==> src/rtl/matrix_stream_printer.sv <==
// -----------------------------------------------------------------------------
// matrix_stream_printer
//
// Purpose:
//   Streams a matrix of up to MAX_ROWS x MAX_COLS signed DATA_W-bit elements to
//   a UART number sender as a token sequence:
//     [header] [rows] [cols + newline] [data..., newline after each printed row]
//   Elements are fetched through a 1-cycle-latency read port. The matrix can be
//   printed in normal (row-major) or transposed (column-major) order, and a
//   print can be aborted at any time.
//
// Configuration:
//   PRINTER_CHECKSUM_EN (macro) - when defined, a DATA_W-bit wrap-around sum of
//   all data tokens is sent as one trailing token (with newline) before the
//   done pulse. When undefined there is no TAIL state and no accumulator.
//
// Ports:
//   clk                 in   rising-edge clock
//   rst                 in   synchronous active-high reset
//   start               in   1-cycle pulse, begin a print (ignored while busy)
//   abort               in   return to IDLE at the next edge, no printer_done
//   transpose           in   sampled with start; 1 = print A^T
//   mat_rows            in   row count, sampled with start (clamped to MAX_ROWS)
//   mat_cols            in   col count, sampled with start (clamped to MAX_COLS)
//   rd_row / rd_col     out  element read address
//   rd_en               out  read strobe; rd_data is valid the following cycle
//   rd_data             in   element read data
//   sender_data         out  token value, held stable until sender_done
//   sender_start        out  1-cycle pulse per token
//   sender_is_last_col  out  qualifies sender_start: append newline
//   sender_newline_only out  qualifies sender_start: newline only (never used
//                            by this printer, always 0)
//   sender_done         in   sender finished the current token
//   busy                out  high while not IDLE
//   printer_done        out  1-cycle pulse after the final token completes
//   dbg_state           out  current FSM state encoding
//
// Handshake: each send state presents sender_data and pulses sender_start
// once, then holds sender_data and waits for sender_done. Only a sender_done
// seen while a token is outstanding advances the FSM; any other sender_done
// is ignored.
// -----------------------------------------------------------------------------
module matrix_stream_printer #(
  parameter int DATA_W     = 8,
  parameter int MAX_ROWS   = 5,
  parameter int MAX_COLS   = 5,
  parameter int HEADER_VAL = 170,
  parameter int HEADER_EN  = 1,
  localparam int RW = (MAX_ROWS > 1) ? $clog2(MAX_ROWS) : 1,
  localparam int CW = (MAX_COLS > 1) ? $clog2(MAX_COLS) : 1
) (
  input  logic              clk,
  input  logic              rst,
  input  logic              start,
  input  logic              abort,
  input  logic              transpose,
  input  logic [RW-1:0]     mat_rows,
  input  logic [CW-1:0]     mat_cols,
  output logic [RW-1:0]     rd_row,
  output logic [CW-1:0]     rd_col,
  output logic              rd_en,
  input  logic [DATA_W-1:0] rd_data,
  output logic [DATA_W-1:0] sender_data,
  output logic              sender_start,
  output logic              sender_is_last_col,
  output logic              sender_newline_only,
  input  logic              sender_done,
  output logic              busy,
  output logic              printer_done,
  output logic [3:0]        dbg_state
);

  typedef enum logic [3:0] {
    S_IDLE  = 4'd0,
    S_HEAD  = 4'd1,
    S_DIM_R = 4'd2,
    S_DIM_C = 4'd3,
    S_FETCH = 4'd4,
    S_SEND  = 4'd5,
    S_WAIT  = 4'd6,
`ifdef PRINTER_CHECKSUM_EN
    S_TAIL  = 4'd7,
`endif
    S_DONE  = 4'd8
  } state_e;

  localparam logic [RW-1:0]     MAX_R = RW'(MAX_ROWS);
  localparam logic [CW-1:0]     MAX_C = CW'(MAX_COLS);
  localparam logic [DATA_W-1:0] HDR   = DATA_W'(HEADER_VAL);

  state_e              state_q, state_d;
  logic [RW-1:0]       rows_q, rows_d;
  logic [CW-1:0]       cols_q, cols_d;
  logic                tr_q, tr_d;
  logic [RW-1:0]       r_q, r_d;
  logic [CW-1:0]       c_q, c_d;
  logic                sent_q, sent_d;      // token of the current send state issued
  logic [DATA_W-1:0]   sdata_q, sdata_d;
  logic                sstart_q, sstart_d;
  logic                slast_q, slast_d;
`ifdef PRINTER_CHECKSUM_EN
  logic [DATA_W-1:0]   sum_q, sum_d;
`endif

  // Last valid index on each axis (only meaningful for non-zero dims).
  logic [RW-1:0] r_max;
  logic [CW-1:0] c_max;
  logic          row_last;   // current element ends a printed row
  logic          elem_last;  // current element is the final one

  assign r_max     = rows_q - RW'(1);
  assign c_max     = cols_q - CW'(1);
  // Transposed: a printed row is a source column, so it ends on the last row.
  assign row_last  = tr_q ? (r_q == r_max) : (c_q == c_max);
  assign elem_last = (r_q == r_max) && (c_q == c_max);

  always_ff @(posedge clk) begin
    if (rst) begin
      state_q  <= S_IDLE;
      rows_q   <= '0;
      cols_q   <= '0;
      tr_q     <= 1'b0;
      r_q      <= '0;
      c_q      <= '0;
      sent_q   <= 1'b0;
      sdata_q  <= '0;
      sstart_q <= 1'b0;
      slast_q  <= 1'b0;
`ifdef PRINTER_CHECKSUM_EN
      sum_q    <= '0;
`endif
    end else begin
      state_q  <= state_d;
      rows_q   <= rows_d;
      cols_q   <= cols_d;
      tr_q     <= tr_d;
      r_q      <= r_d;
      c_q      <= c_d;
      sent_q   <= sent_d;
      sdata_q  <= sdata_d;
      sstart_q <= sstart_d;
      slast_q  <= slast_d;
`ifdef PRINTER_CHECKSUM_EN
      sum_q    <= sum_d;
`endif
    end
  end

  always_comb begin
    state_d  = state_q;
    rows_d   = rows_q;
    cols_d   = cols_q;
    tr_d     = tr_q;
    r_d      = r_q;
    c_d      = c_q;
    sent_d   = sent_q;
    sdata_d  = sdata_q;
    sstart_d = 1'b0;
    slast_d  = 1'b0;
`ifdef PRINTER_CHECKSUM_EN
    sum_d    = sum_q;
`endif

    // Abort has priority over everything, including a start seen in IDLE.
    if (abort) begin
      state_d = S_IDLE;
      sent_d  = 1'b0;
    end else begin
      case (state_q)
        S_IDLE: begin
          if (start) begin
            rows_d  = (mat_rows > MAX_R) ? MAX_R : mat_rows;
            cols_d  = (mat_cols > MAX_C) ? MAX_C : mat_cols;
            tr_d    = transpose;
            r_d     = '0;
            c_d     = '0;
            sent_d  = 1'b0;
`ifdef PRINTER_CHECKSUM_EN
            sum_d   = '0;
`endif
            state_d = (HEADER_EN != 0) ? S_HEAD : S_DIM_R;
          end
        end

        S_HEAD: begin
          if (!sent_q) begin
            sdata_d  = HDR;
            sstart_d = 1'b1;
            sent_d   = 1'b1;
          end else if (sender_done) begin
            sent_d  = 1'b0;
            state_d = S_DIM_R;
          end
        end

        // First dimension token: rows normally, cols when transposed.
        S_DIM_R: begin
          if (!sent_q) begin
            sdata_d  = tr_q ? DATA_W'(cols_q) : DATA_W'(rows_q);
            sstart_d = 1'b1;
            sent_d   = 1'b1;
          end else if (sender_done) begin
            sent_d  = 1'b0;
            state_d = S_DIM_C;
          end
        end

        // Second dimension token closes the dimension line.
        S_DIM_C: begin
          if (!sent_q) begin
            sdata_d  = tr_q ? DATA_W'(rows_q) : DATA_W'(cols_q);
            sstart_d = 1'b1;
            slast_d  = 1'b1;
            sent_d   = 1'b1;
          end else if (sender_done) begin
            sent_d  = 1'b0;
            // An empty matrix has no data and no checksum line.
            state_d = ((rows_q == '0) || (cols_q == '0)) ? S_DONE : S_FETCH;
          end
        end

        S_FETCH: begin
          state_d = S_SEND;
        end

        // rd_data belongs to the address strobed in FETCH.
        S_SEND: begin
          sdata_d  = rd_data;
          sstart_d = 1'b1;
          slast_d  = row_last;
`ifdef PRINTER_CHECKSUM_EN
          sum_d    = sum_q + rd_data;
`endif
          state_d  = S_WAIT;
        end

        S_WAIT: begin
          if (sender_done) begin
            if (elem_last) begin
`ifdef PRINTER_CHECKSUM_EN
              state_d = S_TAIL;
`else
              state_d = S_DONE;
`endif
            end else begin
              // Inner index wraps to 0 and carries into the outer index.
              if (tr_q) begin
                if (r_q == r_max) begin
                  r_d = '0;
                  c_d = c_q + CW'(1);
                end else begin
                  r_d = r_q + RW'(1);
                end
              end else begin
                if (c_q == c_max) begin
                  c_d = '0;
                  r_d = r_q + RW'(1);
                end else begin
                  c_d = c_q + CW'(1);
                end
              end
              state_d = S_FETCH;
            end
          end
        end

`ifdef PRINTER_CHECKSUM_EN
        S_TAIL: begin
          if (!sent_q) begin
            sdata_d  = sum_q;
            sstart_d = 1'b1;
            slast_d  = 1'b1;
            sent_d   = 1'b1;
          end else if (sender_done) begin
            sent_d  = 1'b0;
            state_d = S_DONE;
          end
        end
`endif

        S_DONE: begin
          state_d = S_IDLE;
        end

        default: begin
          state_d = S_IDLE;
        end
      endcase
    end
  end

  assign rd_row              = r_q;
  assign rd_col              = c_q;
  assign rd_en               = (state_q == S_FETCH);
  assign sender_data         = sdata_q;
  assign sender_start        = sstart_q;
  assign sender_is_last_col  = slast_q;
  assign sender_newline_only = 1'b0;
  assign busy                = (state_q != S_IDLE);
  assign printer_done        = (state_q == S_DONE);
  assign dbg_state           = state_q;

endmodule

==> config.mk <==
export PLATFORM = ihp-sg13g2
export DESIGN_NAME = matrix_stream_printer
export DESIGN_NICKNAME = d
export VERILOG_FILES = /design/src/rtl/matrix_stream_printer.sv
export SDC_FILE = /design/constraint.sdc
export NUM_CORES = 1
export LEC_CHECK = 0
export ABC_AREA = 1
export BUFFER_PORTS_ARGS = -buffer_cell sg13g2_buf_4
export CAP_MARGIN = 25
export CORE_MARGIN = 35
export CORE_UTILIZATION = 40
export DETAILED_ROUTE_END_ITERATION = 10
export GPL_ROUTABILITY_DRIVEN = 0
export PLACE_DENSITY_LB_ADDON = 0.25
export SYNTH_ARGS = -nofsm -noshare
export SYNTH_HDL_FRONTEND = slang
export SYNTH_SLANG_ARGS = --single-unit
==> constraint.sdc <==
create_clock -name clk -period 1.5 [get_ports clk]
set_input_delay 0.225 -clock clk [delete_from_list [all_inputs] [get_ports clk]]
set_output_delay 0.225 -clock clk [all_outputs]
set_load 0.05 [all_outputs]
# Yosys cells after proc, flatten, opt, wreduce, memory -nomap -nowiden
# Cells that the tools add are included.
# W data, S select, Z words.
# op_classes
n_div	0
magnitude_cmp	2
multipliers	0
n_mux	40
shift	0
n_eq_ne	23
add_sub_neg	4
bitwise_logic	1
reduce_logical	17
# op_table
cell	n
$mux W3	15
$mux W4	10
$pmux W8 S4	1
$pmux W4 S7	1
$mux W8	3
$ne A2 B2 Y1 const B	12
$eq A4 B3 Y1 const B	3
$pmux W3 S2	2
$reduce_and A6 Y1	2
$eq A4 B2 Y1 const B	2
$reduce_and A8 Y1	1
$reduce_bool A4 Y1	2
$add A3 B1 Y3 const B	2
$eq A3 B3 Y1	2
$gt A3 B3 Y1 const B	2
$logic_not A3 Y1	2
$ne A3 B3 Y1 const B	2
$pmux W1 S2	3
$sub A3 B1 Y3 const B	2
$mux W1	5
$reduce_and A5 Y1	1
$eq A4 B1 Y1 const B	1
$eq A4 B4 Y1 const B	1
$logic_not A4 Y1	1
8 further kinds	9
# word_totals
memories	0
register_bits	28
elab_cells	97
input_bits	20
ram_bits	0
latch_bits	0
romBits	0
output_inout_bits	24

# Logic depth before layout (Yosys ltp)
# Gate-level depths: netlist of run 1.
# logic_depth
ltp_word	7
ltp_mapped	12
ltp_nobuf	12

# Worst setup path before layout of run 1
# No wires, ideal clock.
# synth_timing
path_type	reg-to-reg
startpoint	reg state_q[2] (netlist: dbg_state[2])
endpoint	reg c_q[1] (netlist: rd_col[1])
setup_ns	0.119
t_arrival_ns	1.294
required_ns	1.381
slack_ns	0.087
path_buffers	0
path_stages_with_launch	12
synth_period_minus_slack_ns	1.413
cell_sequence	dfrbpq_1 > nor2_1 > inv_1 > nor2_1 > inv_2 > nor2_1 > a21oi_1 > and2_1 > nor2b_2 > and2_2 > nor2_2 > nor2_2
# synth_via
elab_chain_cells	3
word_cells_on_any_way	9
classes_between	5 x eq/ne; 1 x mux; 3 x reduce/logical
# synth_lines
item	line	source
from (decl)	91	state_e state_q, state_d;
from (signal assigned)	133	state_q <= state_d;
$eq A4 B3 Y1 / $logic_not A4 Y1 (equally long branches)	169	case (state_q)
$ne A3 B3 Y1 (no line) (tied with other cells)	n/a	
$reduce_and A6 Y1 (no line)	n/a	
to (signal assigned)	124	c_q <= '0;
to (signal assigned)	138	c_q <= c_d;
to (decl)	96	logic [CW-1:0] c_q, c_d;
# Parallel ways exist; a longest one is shown, timed or not.
# A chain may end at the register's enable or synchronous reset.

# Final worst setup path of run 1
# layout_timing
startpoint	reg state_q[0] (netlist: dbg_state[0])
endpoint	reg c_q[2] (netlist: rd_col[2])
# Same word-level chain as after synthesis.

==> summary.txt, run 1 <==
Yosys
  – Register area share after synthesis: between 40% and 50%
  – Syn Area/Cell: roughly 13 sq um
  – Compound-Gate Fraction of Synth Area: around 15%
  – Yosys reg bits: 28
  – Cells after synthesis: 244
  – Share of the synthesized area in the top cell type: a little over two fifths
  – Top cells by count, synth: nand2_1, dfrbpq_1, inv_1, o21ai_1, nor2_1
  – Synth cell types: 28
  – Proportion of synthesized area in mux cells: 0%
  – Simple-Gate Fraction of Synth Area: 31.9%
  – Area contributors post-synth: dfrbpq_1, nand2_1, o21ai_1
  – Synth Flop Type: dfrbpq_1
  – Synth warn: 1
  – Most frequent cell after synthesis: nand2_1
  – Synthesized cell area: 3260 sq um
  – Post-synth top area cell: dfrbpq_1
  – Xor/xnor cell area share of the yosys netlist: around 4%
  – Main combinational cell family by area after synthesis: simple AND/OR/NAND/NOR gates

Worst setup path
  – Kind of critical path: flip-flop to flip-flop
  – Setup crit start kind: flip-flop
  – Crit-path max cell delay: approximately 0.27 ns
  – R2r setup slk: between 0.15 and 0.2 ns
  – Crit path DAT: roughly 1.4 ns
  – FF-to-FF End: rd_col[2]$_SDFFE_PP0P_
  – Max FO, Critical Path: 8
  – CP Capture Type: flip-flop
  – CP cell instances: nor2_1 -> inv_1 -> nor2_1 -> inv_2 -> nor2_1 -> a21oi_1 -> and2_1 -> nor2b_2 -> and2_2 -> nor2_2 -> nor2_2
  – Slowest cell on the critical path: dfrbpq_1
  – Worst path most repeated cell: nor2_1
  – R2R Path Start: dbg_state[0]$_SDFFE_PP0P_
  – WP data required: 1.58 ns
  – R2R depth: 11

STA
  – Setup_tns: 0 ns
  – Final setup margin: around 0.18 ns
  – Max-fanout violation count: 0
  – Rel. slew slack: about nine tenths
  – Least-Margin Pin Slew: 0.274 ns
  – Final Skew: ~0.0019 ns
  – F_max: ~760 MHz
  – Final period utilization: between 80% and 90%
  – Minimum clock period: ~1.3 ns
  – RSZ-0062 raised after global routing: false
  – Pins Over Slew Limit: 0
  – Final setup viols: 0
  – Endpoints failing hold: 0

Final layout
  – Fillers: 483
  – Share of layout cells above drive strength 1: 22.4%
  – Area occupied by multi-input gates: approximately 1700 sq um
  – FF/Latch Area: approximately 1400 sq um
  – Nets: 344
  – Diode count: 0
  – Area delta synth->final: 27.7%

Die
  – Die X: roughly 160 microns
  – Die area: ~26,000 sq um
  – Rows: 23
  – Die H: ~160 microns
  – Ports: 44
  – # Taps: 0
  – Initial core utilization: a little over two fifths
  – Core footprint: ~8000 sq um

Global route
  – Initial antenna violation count: 0
  – Overflow after GRT: 0
  – Total GRT Usage: under 10%
  – Vias in the first global route: approximately 1,700
  – Wire length of the first global-routing pass: around 11,000 microns
  – Largest net degree at the start of global routing: 9

Clocking
  – CTS Buffer Depth: 2
  – Worst-path clk slew: around 0.050 ns
  – CTS Buf Count: 5
  – Clock Tree Root: buf_4
  – CTS H-tree depth: 2
  – CTS tree: done
  – # clock sinks: 28
  – Clock Latency Late Sink: around 0.2 ns
  – Hold-fix buffers at CTS: 0

Route
  – DRT Pass-1 Iters: 4
  – Metal2 Wirelength: around 3700 microns
  – # DRC: 0
  – Routed wl Metal3: about 3300 microns
  – Vias per inst: 5.28
  – Routed Antenna Nets: 0
  – Vias: roughly 1,700
  – Final wirelength: 7070 microns
  – Metal4 WL post-DR: around 94 microns
  – Initial DRC count: 63
  – WL per Instance: 22.0 microns

Power and ir drop
  – Pleak: between 200 and 250 nW
  – Peak supply drop: roughly 5300 uV
  – PD cells: roughly 520 nW/um^2

Place
  – Hpwl dp: approximately 6000 microns
  – Port buffer count: 42
  – Post-placement setup slack: 0.179 ns

Flow run
  – MaxCap Viol Count: 0

Worst hold path
  – Hold path startpoint: rst
  – Hold crit path type: input port to flip-flop
  – WHS Endpoint: cols_q[1]$_SDFFE_PP0P_
  – Hold path depth: 2

Run status
  – Status: completed
## cells by family (layout without fill, tap and decap cells)
logic type,Yosys count,in the layout
AOI/OAI and AO/OA,52,52
xor gates and xnor gates,9,9
buffers and inverters,33,84
DFF,28,28
other,2,29
and+or+nand+nor,120,120
## registers in the layout, summed over array words and instances (netlist names)
name,flops
rd_col,3
sender_data,8
dbg_state,4
sender_start,1
tr_q,1
sent_q,1
rows_q,3
rd_row,3
cols_q,3
sender_is_last_col,1
## layout by cell type (no fill, tap or decap), types with 4 or more instances in the layout
| master | count |
|---|---|
| dfrbpq_1 | 28 |
| xnor2_1 | 6 |
| nand2_1 | 41 |
| a21oi_1 | 23 |
| nor2_1 | 24 |
| nor3_1 | 5 |
| nor2_2 | 7 |
| nor2b_1 | 4 |
| inv_1 | 25 |
| tiehi | 28 |
| nor2b_2 | 4 |
| nand3_1 | 19 |
| o21ai_1 | 25 |
| buf_4 | 47 |
| nand2_2 | 4 |
| buf_1 | 6 |
## how the worst max path moves through the flow
stage                              start                     endpoint  slack [ns]  cells past startpoint
4_1_cts        dbg_state[2]$_SDFFE_PP0P_  sender_data[7]$_SDFFE_PP0P_        0.15                     10
6_report       dbg_state[0]$_SDFFE_PP0P_       rd_col[2]$_SDFFE_PP0P_        0.18                     11
2_1_floorplan  dbg_state[2]$_SDFFE_PP0P_       rd_col[1]$_SDFFE_PP0P_        0.09                     11
5_1_grt        dbg_state[2]$_SDFFE_PP0P_  sender_data[7]$_SDFFE_PP0P_        0.05                     10
3_3_place_gp   dbg_state[2]$_SDFFE_PP0P_       rd_col[2]$_SDFFE_PP0P_        0.20                     11
3_5_place_dp   dbg_state[2]$_SDFFE_PP0P_  sender_data[7]$_SDFFE_PP0P_        0.18                     10
## metal layers
| metal | vias to the layer above | global-route usage [%] | part of all wire [%] |
|---|---|---|---|
| Metal1 | 949 | - | - |
| Metal2 | 734 | 8.53 | 52 |
| Metal5 | - | 0 | 0 |
| Metal3 | 18 | 6.26 | 46 |
| Metal4 | 0 | 0 | 1.3 |
## what timing repair did
action	CTS	global route
gates resized for setup	0	1
setup buffers	0	0
endpoints found under the setup margin	0	1
## per-stage QoR
step | instance area [sq um] | hold slack, ns | util (%) | cells | power, mW
5_1_grt | 4160 | 0.162 | 53.3 | 322 | 2.29
3_5_place_dp | 4080 | 0.306 | 52.3 | 317 | 1.92
3_3_place_gp | 4080 | 0.305 | 52.3 | 317 | 1.91
4_1_cts | 4160 | 0.167 | 53.3 | 322 | 2.20
2_1_floorplan | 3450 | 0.278 | - | 271 | 1.69
6_report | 4160 | 0.173 | 53.3 | 322 | 2.18
## power breakdown
| part | internal (mW) | switching (mW) | total (mW) |
|---|---|---|---|
| sequential | 1.13 | 0.0718 | 1.20 |
| clock | 0.124 | 0.160 | 0.283 |
| combinational | 0.267 | 0.424 | 0.692 |
| total | 1.52 | 0.656 | 2.18 |
## worst max-delay path: cells and delay by family, from the launching register on
| family | cells | cell delay (ns) |
|---|---|---|
| flip-flops | 1 | 0.27 |
| AO/OA/AOI/OAI | 1 | 0.09 |
| AND/OR/NAND/NOR | 8 | 0.69 |
| buffers and inverters | 2 | 0.14 |
## layout make-up
type	count	share of cell area, %
inverter	30	4.32
multi-input combinational	181	40.0
sequential	28	33.0
timing repair buffer	49	15.9
tie	29	5.06
clock buffer	5	1.75
(Power assumes the default switching activity.)
==> inputs of run 2 (changes only) <==
--- a/config.mk
+++ b/config.mk
@@ -5,9 +5,8 @@
 export SDC_FILE = /design/constraint.sdc
 export NUM_CORES = 1
 export LEC_CHECK = 0
-export ABC_AREA = 1
+export ABC_AREA = 0
 export BUFFER_PORTS_ARGS = -buffer_cell sg13g2_buf_4
-export CAP_MARGIN = 25
 export CORE_MARGIN = 35
 export CORE_UTILIZATION = 40
 export DETAILED_ROUTE_END_ITERATION = 10
==> summary.txt, run 2 <==
Run status
  – Status: completed

Yosys
  – Area contributors post-synth: dfrbpq_1, nor2_1, a221oi_1
  – Yosys reg bits: 28 (unchanged)
  – Synth Flop Type: dfrbpq_1
  – Top cells by count, synth: dfrbpq_1, nor2_1, nor3_1, nor2b_1
  – Register area share after synthesis: 41.8% (-0.30 points)
  – Share of the synthesized area in the top cell type: 41.8% (-0.30 points)
  – Synth cell types: 27 (-3.6%)
  – Cells after synthesis: 227 (-7.0%)
  – Post-synth top area cell: dfrbpq_1
  – Synthesized cell area: 3280 sq um (+0.72%)
  – Synth warn: 1 (unchanged)
  – Syn Area/Cell: 14.5 sq um (+8.3%)
  – Most frequent cell after synthesis: dfrbpq_1

Clocking
  – CTS H-tree depth: 2 (unchanged)
  – # clock sinks: 28 (unchanged)
  – CTS Buffer Depth: 2 (unchanged)
  – Hold-fix buffers at CTS: 0 (unchanged)
  – CTS Buf Count: 5 (unchanged)
  – CTS tree: done
  – Clock Tree Root: buf_4
  – Setup bufs post-CTS: 0 (unchanged)
  – Worst-path clk slew: 0.05 ns (about the same)
  – Post-cts sizing count: 0 (unchanged)
  – Clock Latency Late Sink: 0.20 ns (about the same)

Die
  – Rows: 23 (unchanged)
  – Initial core utilization: 41.8% (+0.079 points)
  – Die area: 25,800 sq um (+0.41%)
  – Core footprint: 7850 sq um (+0.53%)
  – # Taps: 0 (unchanged)
  – Die H: 161 microns (+0.20%)
  – Ports: 44 (unchanged)
  – Die X: 161 microns (+0.20%)

Place
  – Hpwl dp: 6280 microns (+4.9%)
  – Placement Cell Area: 4110 sq um (+0.58%)
  – Placed cell count: 299 (-5.7%)
  – Port buffer count: 42 (unchanged)

Flow run
  – MaxCap Viol Count: 0 (unchanged)

Final layout
  – Non-Filler Cell Area, Final: 4180 sq um (+0.61%)
  – Fillers: 480 (-0.62%)
  – Max FFs per register: 8 (unchanged)
  – Cell Count, Final, Fillers Out: 304 (-5.6%)
  – Diode count: 0 (unchanged)
  – Nets: 326 (-5.2%)
  – Fin util: 53.3% (about the same)
  – Share of layout cells above drive strength 1: 16.8% (-5.6 points)
  – Area delta synth->final: 27.5%
  – Most common cell after layout, fill and taps aside: buf_4
  – Most frequent cells in the layout: buf_4, tiehi, nor2_1, dfrbpq_1, nor3_1

Power and ir drop
  – Power, Total: 1.58 mW (-28%)
  – Peak supply drop: 3960 uV (-26%)
  – PD cells: 377 nW/um^2 (-28%)
  – Pleak: 243 nW (about the same)

Global route
  – Initial antenna violation count: 0 (unchanged)
  – Overflow after GRT: 0 (unchanged)
  – Vias in the first global route: 1,752 (+2.8%)
  – Total GRT Usage: 3.87% (+0.22 points)
  – Largest net degree at the start of global routing: 9 (unchanged)
  – Wire length of the first global-routing pass: 11,500 microns (+8.1%)

STA
  – Minimum clock period: 1.38 ns (+0.0616 ns)
  – RSZ-0062 raised after global routing: false
  – Rel. slew slack: 88.8% (-0.34 points)
  – Setup_tns: 0 ns (unchanged)
  – Final period utilization: 92.1% (+4.1 points)
  – Final Skew: 0.00582 ns (+0.00391 ns)
  – Least-Margin Pin Slew: 0.282 ns (+0.00844 ns)
  – Pins Over Slew Limit: 0 (unchanged)
  – Max-fanout violation count: 0 (unchanged)
  – F_max: 724 MHz (-4.5%)
  – Endpoints failing hold: 0 (unchanged)
  – Final setup viols: 0 (unchanged)

Worst setup path
  – R2R depth: 7 (-4)
  – WP data required: 1.56 ns (-0.02 ns)
  – Kind of critical path: flip-flop to flip-flop
  – Crit path DAT: 1.44 ns (+0.04 ns)
  – Max FO, Critical Path: 6 (-2)
  – CP Capture Type: flip-flop
  – Setup crit start kind: flip-flop

Route
  – Final wirelength: 7530 microns (+6.4%)
  – DRT Pass-1 Iters: 4 (unchanged)
  – Routed wl Metal3: 3160 microns (-3.4%)
  – Metal2 Wirelength: 4100 microns (+11%)
  – Metal4 WL post-DR: 236 microns (+150%)
  – Initial DRC count: 77 (+22%)
  – Vias: 1,759 (+3.4%)
  – Highest Signal Layer: Metal5
  – WL per Instance: 24.8 microns (+13%)
  – # DRC: 0 (unchanged)
  – Routed Antenna Nets: 0 (unchanged)
  – Vias per inst: 5.79 (+9.5%)

Worst hold path
  – Hold crit path type: input port to flip-flop
  – Hold path depth: 2 (unchanged)
run 2: power by group:
group	internal, mW	switching (mW)
combinational	0.110	0.135
sequential	1.04	0.0172
clock	0.124	0.154
run 2: cell type report:
cell class / instances / area, sq um / share of cell area [%]
Clock buffer: 5 / 72.6 / 1.73
Sequential cell: 28 / 1370 / 32.8
Inverter: 12 / 65.3 / 1.56
Multi-Input combinational cell: 172 / 1730 / 41.4
Tie cell: 29 / 210 / 5.03
Timing Repair Buffer: 58 / 729 / 17.4
run 2: final timing paths:
| check | endpoint | startpoint | slack, ns |
|---|---|---|---|
| hold / removal | rd_row[0]$_SDFFE_PP0P_ | rst | 0.17 |
| setup / recovery | rd_col[1]$_SDFFE_PP0P_ | rows_q[2]$_SDFFE_PP0P_ | 0.12 |
| setup reg to reg | rd_col[1]$_SDFFE_PP0P_ | rows_q[2]$_SDFFE_PP0P_ | 0.12 |
| hold reg to reg | sender_data[7]$_SDFFE_PP0P_ | sender_data[7]$_SDFFE_PP0P_ | 0.31 |
run 2: worst max-delay path, stage by stage (launching register included):
cell and delay, ns:
dfrbpq_1 0.23, xor2_1 0.17, mux2_1 0.22, a21o_1 0.15
a221oi_1 0.16, buf_2 0.14, nor3_1 0.05, o21ai_1 0.11
run 2: per-stage QoR:
| stage | setup slack (ns) | hold slack [ns] |
|---|---|---|
| floorplan | 0.0149 | 0.311 |
| global placement | 0.136 | 0.295 |
| global route | 0.0135 | 0.158 |
| detailed placement | 0.0700 | 0.299 |
| CTS | 0.0371 | 0.162 |
| finish | 0.119 | 0.170 |
run 2: layer usage:
metal   up-vias  track usage (%)
Metal5        -                0
Metal4        3                0
Metal1      945                -
Metal2      776             9.94
Metal3       35             5.94
run 2: logic make-up after synthesis:
kind of cell	count (synthesis)	synth area share, %
XOR/XNOR	5	2.21
AO/OA/AOI/OAI	46	15.2
buffers and inverters	25	4.92
other	2	0.443
flip-flops	28	41.8
AND/OR/NAND/NOR	113	31.0
multiplexers	8	4.43
==> inputs of run 3 (changes only) <==
--- a/config.mk
+++ b/config.mk
@@ -8,7 +8,7 @@
 export ABC_AREA = 0
 export BUFFER_PORTS_ARGS = -buffer_cell sg13g2_buf_4
 export CORE_MARGIN = 35
-export CORE_UTILIZATION = 40
+export CORE_UTILIZATION = 50
 export DETAILED_ROUTE_END_ITERATION = 10
 export GPL_ROUTABILITY_DRIVEN = 0
 export PLACE_DENSITY_LB_ADDON = 0.25
==> constraint.sdc (replaced) <==
create_clock -name clk -period 1.7 [get_ports clk]
set_input_delay 0.255 -clock clk [delete_from_list [all_inputs] [get_ports clk]]
set_output_delay 0.255 -clock clk [all_outputs]
set_load 0.05 [all_outputs]
==> summary.txt, run 3 (same netlist as run 2, synthesis figures left out) <==
Final layout
  – Nets: 322 (-1.2%)
  – Most common cell after layout, fill and taps aside: buf_4
  – Non-Filler Cell Area, Final: 4150 sq um (-0.74%)
  – Fin util: 68.1% (+15 points)
  – Area delta synth->final: 26.6%
  – Share of layout cells above drive strength 1: 16.7% (-0.11 points)
  – Most frequent cells in the layout: buf_4, dfrbpq_1, tiehi
  – Fillers: 318 (-34%)
  – Cell Count, Final, Fillers Out: 300 (-1.3%)
  – Diode count: 0 (unchanged)
  – Max FFs per register: 8 (unchanged)

Global route
  – Total GRT Usage: 4.31% (+0.44 points)
  – Wire length of the first global-routing pass: 11,100 microns (-3.1%)
  – Largest net degree at the start of global routing: 9 (unchanged)
  – Vias in the first global route: 1,769 (+0.97%)
  – Overflow after GRT: 0 (unchanged)
  – Initial antenna violation count: 0 (unchanged)

Place
  – Placed cell count: 295 (-1.3%)
  – Port buffer count: 42 (unchanged)
  – Placement Cell Area: 4080 sq um (-0.66%)
  – Hpwl dp: 6110 microns (-2.7%)

Power and ir drop
  – Int Power: 1.12 mW (-12%)
  – Comb power frac: 15.5% (about the same)
  – Sequential fraction of design power: 67.0% (about the same)
  – Peak supply drop: 2430 uV (-39%)
  – Pleak: 143 nW (-41%)
  – Switching power total: 0.269 mW (-12%)
  – PD cells: 335 nW/um^2 (-11%)
  – Clk pwr share: 17.5% (about the same)
  – Switching part of the total: 19.3% (-0.070 points)

Clocking
  – # clock sinks: 28 (unchanged)
  – Post-cts sizing count: 0 (unchanged)
  – Hold-fix buffers at CTS: 0 (unchanged)
  – Clock Tree Root: buf_4
  – CTS Buffer Depth: 2 (unchanged)
  – Worst-path clk slew: 0.06 ns (about the same)
  – Clock Latency Late Sink: 0.20 ns (about the same)
  – Setup bufs post-CTS: 0 (unchanged)
  – CTS tree: done
  – CTS H-tree depth: 2 (unchanged)
  – CTS Buf Count: 5 (unchanged)

STA
  – Rel. slew slack: 85.3% (-3.5 points)
  – Final period utilization: 87.3% (-4.8 points)
  – Least-Margin Pin Slew: 0.369 ns (+0.0874 ns)
  – F_max: 674 MHz (-6.9%)
  – Setup_tns: 0 ns (unchanged)
  – Minimum clock period: 1.48 ns (+0.103 ns)
  – RSZ-0062 raised after global routing: false
  – Final setup viols: 0 (unchanged)
  – Final Skew: 0.00952 ns (+0.00370 ns)
  – Max-fanout violation count: 0 (unchanged)
  – Final hold slack: 0.204 ns (+0.0338 ns)
  – Pins Over Slew Limit: 0 (unchanged)
  – Endpoints failing hold: 0 (unchanged)

Worst setup path
  – Slowest cell on the critical path: a221oi_1
  – Crit path DAT: 1.57 ns (+0.13 ns)
  – Max FO, Critical Path: 6 (unchanged)
  – Delay-heaviest family, CP: compound AO/OA/AOI/OAI gates
  – Setup crit start kind: flip-flop
  – WP data required: 1.78 ns (+0.22 ns)
  – CP Capture Type: flip-flop
  – CP cell instances: xor2_1 -> mux2_1 -> a21o_1 -> a221oi_1 -> or4_1 -> a21oi_1
  – Crit-path max cell delay: 0.35 ns (+0.12 ns)
  – CP bufs+invs: 0 (-1)
  – Kind of critical path: flip-flop to flip-flop

Route
  – Initial DRC count: 85 (+10%)
  – WL per Instance: 24.4 microns (-1.4%)
  – # DRC: 0 (unchanged)
  – Final wirelength: 7320 microns (-2.7%)
  – Vias: 1,722 (-2.1%)
  – Routed wl Metal3: 3100 microns (-2.1%)
  – Metal4 WL post-DR: 132 microns (-44%)
  – DRT Pass-1 Iters: 4 (unchanged)
  – Routed Antenna Nets: 0 (unchanged)
  – Vias per inst: 5.74 (-0.80%)
  – Metal2 Wirelength: 4100 microns (-0.22%)

Die
  – Ports: 44 (unchanged)
  – Initial core utilization: 53.8% (+12 points)
  – Die area: 22,800 sq um (-12%)
  – Die X: 151 microns (-6.0%)
  – # Taps: 0 (unchanged)
  – Rows: 20 (-13%)
  – Die H: 151 microns (-6.0%)
  – Core footprint: 6100 sq um (-22%)

Run status
  – Status: completed

Flow run
  – MaxCap Viol Count: 0 (unchanged)

Worst hold path
  – Hold crit path type: input port to flip-flop
run 3: worst reg2reg max path, delay by kind of cell, from the launching register on:
family,cells,stage delay (ns)
simple gates,1,0.18
xor+xnor,1,0.18
compound gates,3,0.56
mux,1,0.22
flops,1,0.23
run 3: layer usage:
layer | track usage, % | share of wire [%] | up-vias
Metal1 | - | - | 933
Metal2 | 10.9 | 56 | 758
Metal3 | 6.73 | 42 | 31
Metal4 | 0 | 1.8 | 0
Metal5 | 0 | 0 | -
run 3: final timing paths:
check | start | slack, ns | end | cells past startpoint
hold reg to reg | sender_data[1]$_SDFFE_PP0P_ | 0.31 | sender_data[1]$_SDFFE_PP0P_ | 2
setup reg to reg | rd_row[2]$_SDFFE_PP0P_ | 0.22 | rd_col[0]$_SDFFE_PP0P_ | 6
setup / recovery | rd_row[2]$_SDFFE_PP0P_ | 0.22 | rd_col[0]$_SDFFE_PP0P_ | 6
hold / removal | rst | 0.20 | rd_row[0]$_SDFFE_PP0P_ | 2
run 3: metrics by stage:
stage          setup WS, ns  power (mW)
6_report              0.216        1.39
5_1_grt               0.101        1.44
4_1_cts               0.217        1.40
3_5_place_dp          0.226        1.16
3_3_place_gp          0.317        1.16
2_1_floorplan         0.193        1.08
run 3: layout make-up:
class | count | area, sq um | area share, %
Sequential cell | 28 | 1370 | 33.0
Clock buffer | 5 | 72.6 | 1.75
Multi-Input combinational cell | 172 | 1730 | 41.7
Timing Repair Buffer | 54 | 700 | 16.9
Inverter | 12 | 65.3 | 1.57
Tie cell | 29 | 210 | 5.07
run 3: power groups by stage:
stage | Clock, mW | Sequential [mW] | Combinational, mW
after CTS | 0.251 | 0.932 | 0.215
after global routing | 0.275 | 0.932 | 0.233
after detailed placement | 0 | 0.945 | 0.215
after global placement | 0 | 0.944 | 0.211
after floorplan | 0 | 0.960 | 0.124
final | 0.243 | 0.932 | 0.215
